`config.mk`:
```
export PLATFORM = ihp-sg13g2
export DESIGN_NAME = mp3_sdi_tx
export DESIGN_NICKNAME = d
export VERILOG_FILES = /design/src/rtl/mp3_sdi_tx.sv
export SDC_FILE = /design/constraint.sdc
export NUM_CORES = 1
export LEC_CHECK = 0
export BUFFER_PORTS_ARGS = -buffer_cell sg13g2_buf_1
export CORE_MARGIN = 20
export CORE_UTILIZATION = 49
export CTS_CLUSTER_SIZE = 5
export DETAILED_ROUTE_END_ITERATION = 7
export PLACE_DENSITY = 0.7
export RECOVER_POWER = 50
export SLEW_MARGIN = 30
export SYNTH_ARGS = -nofsm -noshare
export SYNTH_HDL_FRONTEND = slang
export SYNTH_SLANG_ARGS = --single-unit
```
`constraint.sdc`:
```
create_clock -name clk -period 1.6 [get_ports clk]
set_input_delay 0.24 -clock clk [delete_from_list [all_inputs] [get_ports clk]]
set_output_delay 0.24 -clock clk [all_outputs]
set_load 0.05 [all_outputs]
```
`src/rtl/mp3_sdi_tx.sv`:
```
// mp3_sdi_tx: serialises one byte per accepted md_start onto the MP3 decoder
// SDI pins (DCLK/SDATA/BSYNC) at a programmable bit rate, and synchronises the
// decoder DREQ pin back to the upstream stage.
//
// Ports:
//   clk, rst        - system clock, asynchronous active-high reset
//   md_din[7:0]     - byte to transmit, sampled on accept
//   md_start        - one-cycle strobe, honoured only while md_rdy=1
//   md_rdy          - idle and able to accept a byte
//   md_dreq         - sdi_dreq_pin after a 2-flop synchronizer
//   div[3:0]        - phase length is div+1 clk cycles, sampled on accept
//   sdi_dreq_pin    - raw asynchronous DREQ from the decoder
//   sdi_dclk        - serial clock, decoder samples on the rising edge
//   sdi_data        - serial data
//   sdi_bsync       - byte sync, high through both phases of bit 0
//   busy            - inverse of md_rdy
module mp3_sdi_tx #(
    parameter bit LSB_FIRST = 1'b0,
    parameter bit BSYNC_EN  = 1'b1
) (
    input  logic       clk,
    input  logic       rst,
    input  logic [7:0] md_din,
    input  logic       md_start,
    output logic       md_rdy,
    output logic       md_dreq,
    input  logic [3:0] div,
    input  logic       sdi_dreq_pin,
    output logic       sdi_dclk,
    output logic       sdi_data,
    output logic       sdi_bsync,
    output logic       busy
);

    localparam int unsigned DW = 8;
    localparam int unsigned CW = 4;
    localparam int unsigned BW = 3;

    typedef enum logic [1:0] {
        ST_IDLE = 2'd0,
        ST_LOW  = 2'd1,
        ST_HIGH = 2'd2
    } state_t;

    state_t        state_q, state_d;
    logic [CW-1:0] cnt_q, cnt_d;
    logic [CW-1:0] div_q, div_d;
    logic [BW-1:0] bit_q, bit_d;
    logic [DW-1:0] sh_q, sh_d;
    logic          rdy_q, rdy_d;
    logic          dclk_q, dclk_d;
    logic          data_q, data_d;
    logic          bsync_q, bsync_d;
    logic          sync1_q, sync2_q;

    // Shift register advanced by one bit towards the output end.
    logic [DW-1:0] sh_next_c;
    assign sh_next_c = LSB_FIRST ? (sh_q >> 1) : (sh_q << 1);

    // State and output registers.
    always_ff @(posedge clk or posedge rst) begin
        if (rst) begin
            state_q <= ST_IDLE;
            cnt_q   <= '0;
            div_q   <= '0;
            bit_q   <= '0;
            sh_q    <= '0;
            rdy_q   <= 1'b1;
            dclk_q  <= 1'b0;
            data_q  <= 1'b0;
            bsync_q <= 1'b0;
        end else begin
            state_q <= state_d;
            cnt_q   <= cnt_d;
            div_q   <= div_d;
            bit_q   <= bit_d;
            sh_q    <= sh_d;
            rdy_q   <= rdy_d;
            dclk_q  <= dclk_d;
            data_q  <= data_d;
            bsync_q <= bsync_d;
        end
    end

    // Next-state and next-output logic; outputs are precomputed so that the
    // pins change together with the state they describe.
    always_comb begin
        state_d = state_q;
        cnt_d   = cnt_q;
        div_d   = div_q;
        bit_d   = bit_q;
        sh_d    = sh_q;
        rdy_d   = rdy_q;
        dclk_d  = dclk_q;
        data_d  = data_q;
        bsync_d = bsync_q;

        unique case (state_q)
            ST_IDLE: begin
                if (md_start) begin
                    state_d = ST_LOW;
                    sh_d    = md_din;
                    div_d   = div;
                    cnt_d   = div;
                    bit_d   = '0;
                    rdy_d   = 1'b0;
                    dclk_d  = 1'b0;
                    data_d  = LSB_FIRST ? md_din[0] : md_din[DW-1];
                    bsync_d = BSYNC_EN;
                end
            end
            ST_LOW: begin
                if (cnt_q == '0) begin
                    state_d = ST_HIGH;
                    cnt_d   = div_q;
                    dclk_d  = 1'b1;
                end else begin
                    cnt_d = cnt_q - CW'(1);
                end
            end
            ST_HIGH: begin
                if (cnt_q != '0) begin
                    cnt_d = cnt_q - CW'(1);
                end else if (bit_q == BW'(DW - 1)) begin
                    // Last bit done: data pin keeps the last bit while idle.
                    state_d = ST_IDLE;
                    rdy_d   = 1'b1;
                    dclk_d  = 1'b0;
                    bsync_d = 1'b0;
                end else begin
                    state_d = ST_LOW;
                    cnt_d   = div_q;
                    bit_d   = bit_q + BW'(1);
                    sh_d    = sh_next_c;
                    dclk_d  = 1'b0;
                    data_d  = LSB_FIRST ? sh_next_c[0] : sh_next_c[DW-1];
                    bsync_d = 1'b0;
                end
            end
            default: begin
                state_d = ST_IDLE;
                rdy_d   = 1'b1;
                dclk_d  = 1'b0;
                bsync_d = 1'b0;
            end
        endcase
    end

    // Two-flop synchronizer for the asynchronous DREQ pin.
    always_ff @(posedge clk or posedge rst) begin
        if (rst) begin
            sync1_q <= 1'b0;
            sync2_q <= 1'b0;
        end else begin
            sync1_q <= sdi_dreq_pin;
            sync2_q <= sync1_q;
        end
    end

    assign md_rdy    = rdy_q;
    assign busy      = ~rdy_q;
    assign md_dreq   = sync2_q;
    assign sdi_dclk  = dclk_q;
    assign sdi_data  = data_q;
    assign sdi_bsync = bsync_q;

endmodule
```
Word-level counts from Yosys, hierarchy flattened. Index checks and enable logic that the tools add are counted.

$add $sub $neg: 2. Equal/unequal tests: 9. Mux-type cells: 31. Shifts and indexed selects: 0. $mul: 0. Reductions and logical operators: 11. Bitwise logic cells: 2. Div/mod/pow operators: 0. $lt $le $gt $ge: 0.

Operators with widths (count): 7-bit two-way mux (3); 4-bit two-way mux (4); 7-bit case mux with 2 select lines (1); 4-bit case mux with 3 select lines (1); 1-bit two-way mux (10); 2-bit inequality test (second input constant) (5); 3-bit two-way mux (3); 1-bit case mux with 3 select lines (3); 3-bit AND reduction (3); 4-bit AND reduction (2); 2-bit two-way mux (3); 2-bit case mux with 3 select lines (1); 3-bit case mux with 2 select lines (1); 4-bit logical NOT (1); 4-bit nonzero test (1); 4-bit by 1-bit subtractor with 4-bit output (second input constant) (1); 3-bit by 1-bit adder with 3-bit output (second input constant) (1); 3-bit equality test (second input constant) (1); 3-bit inequality test (second input constant) (1); 3-bit nonzero test (1); 2-bit by 1-bit equality test with 1-bit output (second input constant) (1); 2-bit equality test (second input constant) (1); 2-bit logical NOT (1); 1-bit inverter (2); other kinds (3) (3).

Bits in read-only memories: 0. Output and inout bits: 6. Logic and storage cells: 66. Memory bits (writable): 0. Flip-flop bits (word level): 26. Input bits: 16. Bits in latches: 0. Memories kept: 0.

Depth between registers and ports, before layout. Gate-level depths: netlist (run 1).

Depth in word-level cells: 4. Depth in mapped cells: 6. Gate-level depth less buffers: 4.

Worst setup path before layout (run 1). No wires, ideal clock.

Path type: register to register. Start: register sdi_dclk (netlist name). End: register data_q (netlist: sdi_data). Path buffers: 2. Required time: 1.477 ns. Setup time: 0.123 ns. Clock period less this slack: 1.182 ns. Setup slack: 0.418 ns. Cell stages (with the launch flop): 7. Data arrival time: 1.059 ns. Cells stage by stage: dfrbpq_1 > buf_8 > nor2b_1 > nand3_1 > nand2b_2 > buf_8 > mux2_1.

RTL lines: end signal, assigned (RTL line 80) `data_q <= data_d;`; end, declared (RTL line 52) `logic data_q, data_d;`.

Worst setup path after layout (run 1).
Start: register cnt_q[0]. End: register sh_q[1].

Cells in the longest elaborated chain, start to end: 3.

Ends and longest elaborated chain: start, declared (RTL line 46) `logic [CW-1:0] cnt_q, cnt_d;`; start signal, assigned (RTL line 74) `cnt_q <= cnt_d;`; 4-bit nonzero test (RTL line 122) `if (cnt_q != '0) begin`; 2-bit inequality test (no source line); 4-bit AND reduction (no source line); end signal, assigned (RTL line 67) `sh_q <= '0;`; end signal, assigned (RTL line 77) `sh_q <= sh_d;`; end, declared (RTL line 49) `logic [DW-1:0] sh_q, sh_d;`.

Every way passes these cells. A chain may end at the register's enable or synchronous reset.

==> results of run 1 <==
power groups by stage:
stage / Sequential [mW] / Clock (mW) / Combinational, mW
floorplan: 1.35 / 0 / 0.666
CTS: 1.30 / 0.210 / 0.808
finish: 1.30 / 0.200 / 0.803
detailed placement: 1.32 / 0 / 0.794
global placement: 1.31 / 0 / 0.784
global route: 1.31 / 0.233 / 0.881
metrics by stage:
step / area, µm² / std cells / util (%) / power (mW) / setup slack [ns]
after global placement: 2430 / 145 / 55.5 / 2.09 / 0.439
after global routing: 2490 / 153 / 56.9 / 2.43 / 0.323
final: 2490 / 153 / 56.9 / 2.30 / 0.402
after floorplan: 2310 / 120 / - / 2.02 / 0.418
after CTS: 2490 / 153 / 56.9 / 2.31 / 0.392
after detailed placement: 2430 / 145 / 55.5 / 2.11 / 0.421
per-layer routing:
metal,vias to the layer above,wire length [µm],GRT usage [%]
Metal1,502,-,-
Metal4,0,126,0
Metal3,23,1570,7.32
Metal5,-,0,0
Metal2,418,2050,11.9
state kept, by name (all words and copies together), names as in the netlist, 3 cells and up:
| signal | cells |
|---|---|
| bit_q | 3 |
| div_q | 4 |
| cnt_q | 4 |
| sh_q | 7 |
worst max-delay path by stage:
stage          startpoint        to  cells past startpoint
2_1_floorplan    sdi_dclk  sdi_data                      6
3_3_place_gp     cnt_q[0]   sh_q[1]                      5
3_5_place_dp     cnt_q[0]   sh_q[1]                      5
4_1_cts          cnt_q[0]   sh_q[1]                      5
5_1_grt          sdi_dclk  cnt_q[1]                      5
6_report         cnt_q[0]   sh_q[1]                      5
cells in the final DEF (no fill, tap or decap), drive strengths merged:
master / Yosys / routed
buf: 5 / 35
dfrbpq: 25 / 25
mux2: 18 / 18
o21ai: 16 / 16
inv: 10 / 13
nand2: 6 / 6
nor2: 6 / 6
nand3: 5 / 5
nand2b: 5 / 5
nor2b: 4 / 4
a22oi: 3 / 3
a21oi: 3 / 3
a21o: 2 / 2
nor3: 2 / 2
nand4: 2 / 2
nor4: 1 / 1
or4: 1 / 1
and2: 1 / 1
xnor2: 1 / 1
or3: 1 / 1
a221oi: 1 / 1
or2: 1 / 1
nand3b: 1 / 1
area by class of cell:
class                           instances  area (µm²)  area share, %
Inverter                               10        54.4           2.18
Sequential cell                        25        1220           49.2
Clock inverter                          3        16.3          0.655
Clock buffer                            5        45.4           1.82
Timing Repair Buffer                   30         218           8.74
Multi-Input combinational cell         80         933           37.4
cell families after synthesis:
family / synth area share [%]
AO/OA/AOI/OAI: 10.6
XOR/XNOR: 0.627
buffers and inverters: 6.75
flip-flops: 52.9
multiplexers: 14.1
AND/OR/NAND/NOR: 15.0
critical path, stage by stage (launching register included):
cell and delay, ns:
dfrbpq_1 0.27, nor4_2 0.18, nand3_1 0.18, nand2b_2 0.16
buf_1 0.12, mux2_1 0.17
synthesized netlist by cell type:
library cell,count
nand3_1,5
buf_1,1
nand2b_2,1
nand3b_1,1
or4_2,1
nand4_1,2
nand2b_1,4
buf_8,4
nand2_1,6
nor2b_1,4
o21ai_1,16
a21o_1,2
nor2_1,5
nor4_2,1
or2_1,1
xnor2_1,1
and2_1,1
a221oi_1,1
mux2_1,18
dfrbpq_1,25
nor2_2,1
a21oi_1,3
or3_2,1
nor3_1,2
inv_1,10
a22oi_1,3
==> flow_metrics.py, run 1 <==
metrics = {
    "setup_path": {
        "criticalPathCategory": "reg -> reg",
        "worstPathArrival_ns": 1.29,
        "timing.rr.end": "sh_q[1]",
        "worstPathRequired_ns": 1.69,
        "cp_max_fo": 8,
        "reg2reg_depth": 5,
        "worstReg2RegStart": "cnt_q[0]",
        "start_kind": "flip-flop",
        "endpoint_kind": "flip-flop",
        "rrSetupSlack_ns": 0.40,
    },
    "route": {
        "wl_mm": 3.74,
        "dr.pass1.iters": 4,
        "post-route-drc-count": 0,
        "first_iter_violations": 49,
        "wl_per_cell_um": 24.5,
        "drt-vias-per-instance": 6.16,
        "final_antenna_net_count": 0,
        "vias": 943,
    },
    "power_and_ir_drop": {
        "p_leak_nw": 130,
        "clkPwrFrac_pct": 8.7,
        "combinationalPowerShare_pct": 34.9,
        "internal_power_mw": 1.62,
        "power.switching_mw": 0.680,
        "ir_drop_uv": 3940,
        "pwr-share-seq_pct": 56.4,
        "powerDensity_nw_per_um2": 923,
        "swShare_pct": 29.6,
    },
    "placement": {
        "dp_hpwl_mm": 2.86,
        "place.gp.congestion": 0.484,
        "portBuffers": 21,
    },
    "sta": {
        "holdWs_ns": 0.112,
        "finalSetupViolCount": 0,
        "rsz0062_at_grt": "false",
        "drv_fanout": 0,
        "hold_violations": 0,
        "worst_slew_pin_slew_ns": 0.296,
        "final.setup.tns_ns": 0,
        "fmax_mhz": 835,
        "min_period_ns": 1.20,
        "max_slew_margin_pct": 88.2,
        "timing.final.crit_share_pct": 74.9,
        "maxSlewViolCount": 0,
        "fin_worst_skew_ns": 0.00649,
    },
    "final_layout": {
        "fill_cells": 238,
        "antenna_cells": 0,
        "drive_gt1_share_pct": 6.54,
        "nets": 168,
        "syn2layout_area_growth_pct": 7.69,
    },
    "clock_network": {
        "clk_pin_slew_ns": 0.08,
        "numCtsBuffers": 5,
        "htreeDepth": 2,
        "cts_resized": 0,
        "clockBufferDepth": 2,
        "cts-hold-fix-buffers": 0,
        "clock_latency_ns": 0.20,
        "cts.sinks": 25,
        "clock_tree.root_cell": "buf_2",
        "cts_post_setup_buffers_inserted": 0,
        "cts_tree": "built",
    },
    "floorplan": {
        "top_level_ports": 22,
        "rows": 17,
        "design.die.area_um2": 11800,
        "floorplan.initialDensity_pct": 52.8,
        "die_x_um": 109,
        "die_h_um": 109,
        "tap_cells": 0,
        "coreArea_um2": 4380,
    },
    "min_path": {
        "min_to": "sync1_q",
        "hold_depth": 1,
        "holdCritPathClass": "in -> reg",
        "holdCritStartpoint": "sdi_dreq_pin",
    },
    "synthesis": {
        "synth.yosys.warnings": 1,
        "yosys.cell_types.count": 26,
        "syn_nets": 136,
        "synthTopCellsByArea": "dfrbpq_1 (53%), mux2_1 (14%), o21ai_1 (6.3%)",
        "synth_seq_area_share_pct": 52.9,
        "avgSynthCellArea_um2": 19.3,
        "synth_area_leader_cell": "dfrbpq_1",
        "netlist_area_um2": 2310,
        "ys_ff_latch": 25,
        "synth_top_area_share_pct": 52.9,
        "postSynthCellCount": 120,
    },
    "global_route": {
        "grt_max_degree": 9,
        "antenna_found_initial": 0,
        "grt_pass1_wl_mm": 6.06,
        "grt_pass1_vias": 992,
        "grt.overflow.total": 0,
        "globalRouteTotalUtil_pct": 4.65,
    },
    "flow_run": {
        "max_cap_viol_count": 0,
    },
    "status": {
        "status": "complete, no violations",
    },
}
No activity file was read; power rests on OpenSTA's default activity.
==> inputs of run 2 (changes only) <==
==> constraint.sdc (replaced) <==
create_clock -name clk -period 1.11 [get_ports clk]
set_input_delay 0.1665 -clock clk [delete_from_list [all_inputs] [get_ports clk]]
set_output_delay 0.1665 -clock clk [all_outputs]
set_load 0.05 [all_outputs]
==> flow_metrics.py, run 2 (synthesis gave the netlist of run 1 again) <==
metrics = {
    "placement": {
        "portBuffers": 21,
        "place_area_um2": 2500,
        "dp_hpwl_mm": 2.90,
        "place.gp.congestion": 0.481,
    },
    "floorplan": {
        "rows": 17,
        "tap_cells": 0,
        "floorplan.initialDensity_pct": 52.8,
        "die_x_um": 109,
        "top_level_ports": 22,
        "die_h_um": 109,
        "coreArea_um2": 4380,
        "design.die.area_um2": 11800,
    },
    "status": {
        "status": "complete, no violations",
    },
    "clock_network": {
        "cts.sinks": 25,
        "cts_tree": "built",
        "clock_tree.root_cell": "buf_2",
        "htreeDepth": 2,
        "clock_latency_ns": 0.21,
        "clk_pin_slew_ns": 0.08,
        "numCtsBuffers": 5,
        "clockBufferDepth": 2,
        "cts-hold-fix-buffers": 0,
    },
    "sta": {
        "fmax_mhz": 955,
        "maxSlewViolCount": 0,
        "rsz0062_at_grt": "false",
        "final.setup.tns_ns": 0,
        "max_slew_margin_pct": 88.2,
        "drv_fanout": 0,
        "worst_slew_pin_slew_ns": 0.297,
        "fin_worst_skew_ns": 0.00553,
        "timing.final.crit_share_pct": 94.4,
        "finalSetupViolCount": 0,
        "hold_violations": 0,
        "min_period_ns": 1.05,
    },
    "route": {
        "wl_per_cell_um": 23.1,
        "wl_mm": 3.75,
        "drt-vias-per-instance": 5.96,
        "vias": 965,
        "dr.pass1.iters": 4,
        "post-route-drc-count": 0,
        "final_antenna_net_count": 0,
        "first_iter_violations": 90,
    },
    "global_route": {
        "globalRouteTotalUtil_pct": 4.55,
        "grt_pass1_vias": 990,
        "antenna_found_initial": 0,
        "grt_pass1_wl_mm": 5.98,
        "grt_max_degree": 9,
        "grt.overflow.total": 0,
    },
    "flow_run": {
        "max_cap_viol_count": 0,
    },
    "power_and_ir_drop": {
        "ir_drop_uv": 9470,
        "p_leak_nw": 123,
        "powerDensity_nw_per_um2": 1310,
    },
    "final_layout": {
        "top_regs": "sh_q (7), cnt_q (4), div_q (4)",
        "fill_cells": 252,
        "drive_gt1_share_pct": 8.02,
        "final_cell_mix": "buf_1 (37), dfrbpq_1 (24), mux2_1 (18)",
        "final_area_um2": 2560,
        "largest-register": "sh_q",
        "syn2layout_area_growth_pct": 10.7,
        "largest_reg_flops": 7,
        "nets": 177,
        "antenna_cells": 0,
        "final_common_cell": "buf_1",
    },
    "setup_path": {
        "endpoint_kind": "flip-flop",
        "start_kind": "flip-flop",
        "criticalPathCategory": "reg -> reg",
        "rrSetupSlack_ns": 0.06,
        "cp_max_fo": 8,
        "worstPathArrival_ns": 1.14,
        "worstPathRequired_ns": 1.20,
    },
    "min_path": {
        "holdCritPathClass": "in -> reg",
    },
}
-- run 2: cell count changes in the layout (fill, tap and decap cells not counted) --
cell / change
buf_1: +7
buf_2: +2
dfrbpq_1: -1
dfrbpq_2: +1
-- run 2: per-layer routing --
layer,wire length (µm),share of wire [%],global-route usage [%],vias to the layer above
Metal5,0,0,0,-
Metal3,1560,42,6.96,14
Metal4,52,1.4,0,0
Metal1,-,-,-,521
Metal2,2140,57,11.9,430
-- run 2: where the power goes --
part / switching (mW) / internal, mW
Combinational: 0.626 / 0.555
Clock: 0.191 / 0.0988
Sequential: 0.169 / 1.72
-- run 2: final cells by class --
type / count / area, µm² / share of cell area, %
Sequential cell: 25 / 1230 / 47.9
Multi-Input combinational cell: 80 / 933 / 36.4
Clock inverter: 3 / 16.3 / 0.637
Timing Repair Buffer: 39 / 287 / 11.2
Inverter: 10 / 54.4 / 2.12
Clock buffer: 5 / 45.4 / 1.77
-- run 2: worst max-delay path, stage by stage (launching register included) --
cell and delay [ns]:
dfrbpq_1 0.23, nor4_2 0.16, nand3_1 0.15, nand2b_2 0.06, buf_2 0.14, mux2_1 0.19
-- run 2: stage by stage --
step | instances | power, mW | hold slack, ns | setup WS, ns | utilization, %
6_report | 162 | 3.36 | 0.0363 | 0.0625 | 58.5
3_5_place_dp | 154 | 3.09 | 0.184 | 0.0853 | 57.0
4_1_cts | 162 | 3.36 | 0.0313 | 0.0658 | 58.5
5_1_grt | 162 | 3.53 | 0.0108 | 0.00212 | 58.5
2_1_floorplan | 120 | 2.91 | 0.184 | 0.0232 | -
3_3_place_gp | 154 | 3.05 | 0.185 | 0.100 | 57.0
-- run 2: final timing paths --
path / to / start / cells past startpoint
min in group asynchronous: div_q[3] / rst / 2
setup / recovery: sh_q[6] / cnt_q[1] / 5
hold / removal: sync1_q / sdi_dreq_pin / 1
max in group asynchronous: bit_q[2] / rst / 3
setup reg to reg: sh_q[6] / cnt_q[1] / 5
hold reg to reg: md_dreq / sync1_q / 0
-- run 2: timing repair --
action,in CTS,in global routing
endpoints found under the setup margin,0,1
setup buffers,0,0
gates resized for setup,0,1
==> inputs of run 3 (changes only) <==
==> constraint.sdc (replaced) <==
create_clock -name clk -period 1.11 [get_ports clk]
set_input_delay 0.111 -clock clk [delete_from_list [all_inputs] [get_ports clk]]
set_output_delay 0.111 -clock clk [all_outputs]
set_load 0.05 [all_outputs]
==> flow_metrics.py, run 3 (synthesis gave the netlist of run 1 again) <==
metrics = {
    "sta": {
        "final.setup.tns_ns": 0,
        "fmax_mhz": 956,
        "rsz0062_at_grt": "false",
        "maxSlewViolCount": 0,
        "holdWs_ns": 0.0622,
        "finalSetupViolCount": 0,
        "setup_ws_ns": 0.0638,
        "max_slew_margin_pct": 88.3,
        "hold_violations": 0,
        "min_period_ns": 1.05,
        "fin_worst_skew_ns": 0.00589,
        "timing.final.crit_share_pct": 94.3,
        "worst_slew_pin_slew_ns": 0.293,
        "drv_fanout": 0,
    },
    "placement": {
        "portBuffers": 21,
        "place.gp.congestion": 0.481,
        "dp_hpwl_mm": 2.90,
        "place_area_um2": 2500,
        "preCtsSetupSlack_ns": 0.0853,
    },
    "final_layout": {
        "nets": 178,
        "drive_gt1_share_pct": 7.98,
        "final_cell_mix": "buf_1 (37), dfrbpq_1 (24), mux2_1 (18)",
        "fill_cells": 251,
        "largest_reg_flops": 7,
        "register_area_um2": 1230,
        "multi_input_comb_area_um2": 933,
        "final_common_cell": "buf_1",
        "final_area_um2": 2580,
        "largest-register": "sh_q",
        "antenna_cells": 0,
        "top_regs": "sh_q (7), cnt_q (4), div_q (4)",
        "syn2layout_area_growth_pct": 11.5,
        "fin_util_pct": 58.9,
    },
    "clock_network": {
        "numCtsBuffers": 5,
        "clock_tree.root_cell": "buf_2",
        "clock_latency_ns": 0.21,
        "clockBufferDepth": 2,
        "htreeDepth": 2,
        "clk_pin_slew_ns": 0.08,
        "cts.sinks": 25,
        "cts_tree": "built",
        "cts_post_setup_buffers_inserted": 0,
    },
    "power_and_ir_drop": {
        "p_leak_nw": 122,
        "powerDensity_nw_per_um2": 1300,
        "ir_drop_uv": 9450,
    },
    "setup_path": {
        "worstPathRequired_ns": 1.21,
        "endpoint_kind": "flip-flop",
        "worstReg2RegStart": "cnt_q[1]",
        "crit_buf_inv": 1,
        "cp_max_fo": 8,
        "worstPathCellList": "nor4_2 -> nand3_1 -> nand2b_2 -> buf_2 -> mux2_1",
        "cp_top_family": "simple AND/OR/NAND/NOR gates",
        "reg2reg_depth": 5,
        "timing.rr.end": "sh_q[6]",
        "worstPathArrival_ns": 1.14,
        "cp_slowest_stage_delay_ns": 0.23,
        "slowest_stage": "dfrbpq_1",
        "criticalPathCategory": "reg -> reg",
        "start_kind": "flip-flop",
        "rrSetupSlack_ns": 0.06,
    },
    "route": {
        "routed-wl-metal3_mm": 1.57,
        "metal2Wirelength_mm": 2.15,
        "post-route-drc-count": 0,
        "wl_metal4_um": 33,
        "vias": 978,
        "drt-vias-per-instance": 6.00,
        "first_iter_violations": 64,
        "wl_per_cell_um": 23.0,
        "final_antenna_net_count": 0,
        "dr.pass1.iters": 4,
        "wl_mm": 3.75,
    },
    "global_route": {
        "top_usage_layer": "Metal2",
        "grt_max_degree": 9,
        "globalRouteTotalUtil_pct": 4.56,
        "metal3_usage_pct": 6.99,
        "grt_pass1_vias": 996,
        "grt.overflow.total": 0,
        "use_metal2_pct": 11.9,
        "metal4_usage_pct": 0,
        "grt_pass1_wl_mm": 5.99,
        "antenna_found_initial": 0,
    },
    "floorplan": {
        "die_x_um": 109,
        "design.die.area_um2": 11800,
        "tap_cells": 0,
        "coreArea_um2": 4380,
        "top_level_ports": 22,
        "floorplan.initialDensity_pct": 52.8,
        "die_h_um": 109,
        "rows": 17,
    },
    "min_path": {
        "holdCritPathClass": "in -> reg",
        "min_to": "sh_q[0]",
        "hold_depth": 3,
        "holdCritStartpoint": "md_din[0]",
    },
    "status": {
        "status": "complete, no violations",
    },
    "flow_run": {
        "max_cap_viol_count": 0,
    },
}
==> run 3: changes by cell type in the layout (fill, tap and decap cells not counted), sizes merged <==
cell,before,now
dlygate4sd3,0,1
==> run 3: timing repair <==
item | 4_1_cts | 5_1_grt
resized for setup | 0 | 1
endpoints found under the hold margin | 1 | 0
hold buffers | 1 | 0
endpoints found under the setup margin | 0 | 1
==> run 3: worst reg2reg max path: cells and delay by family (launching register included) <==
kind | cells | stage delay, ns
AND/OR/NAND/NOR | 3 | 0.37
multiplexers | 1 | 0.19
flip-flops | 1 | 0.23
buffers and inverters | 1 | 0.14
==> run 3: per-layer routing <==
| layer | up-vias | part of all wire, % |
|---|---|---|
| Metal2 | 441 | 57 |
| Metal3 | 14 | 42 |
| Metal5 | - | 0 |
| Metal4 | 0 | 0.88 |
| Metal1 | 523 | - |
==> run 3: layout make-up <==
class | count | share of cell area, %
clock buffers | 5 | 1.76
clock inverters | 3 | 0.633
inverters | 10 | 2.11
multi-input cells | 80 | 36.2
flip-flops and latches | 25 | 47.6
repair buffers | 40 | 11.8
==> run 3: per-stage QoR <==
stage	total power, mW	cells
after floorplan	2.91	120
after global placement	3.05	154
after detailed placement	3.09	154
after CTS	3.37	163
after global routing	3.53	163
final	3.36	163
==> run 3: worst max path at each step <==
stage                     startpoint       end  slack (ns)  depth (start not counted)
after detailed placement    cnt_q[0]  cnt_q[1]        0.09                          5
after CTS                   cnt_q[1]  cnt_q[1]        0.07                          5
after global routing        cnt_q[1]   sh_q[2]       0.002                          5
after floorplan             cnt_q[0]  sdi_data        0.02                          6
final                       cnt_q[1]   sh_q[6]        0.06                          5
after global placement      cnt_q[0]  cnt_q[1]        0.10                          5
==> run 3: where the power goes <==
part	internal [mW]	switching [mW]
registers	1.72	0.167
logic	0.557	0.626
clock network	0.0988	0.192
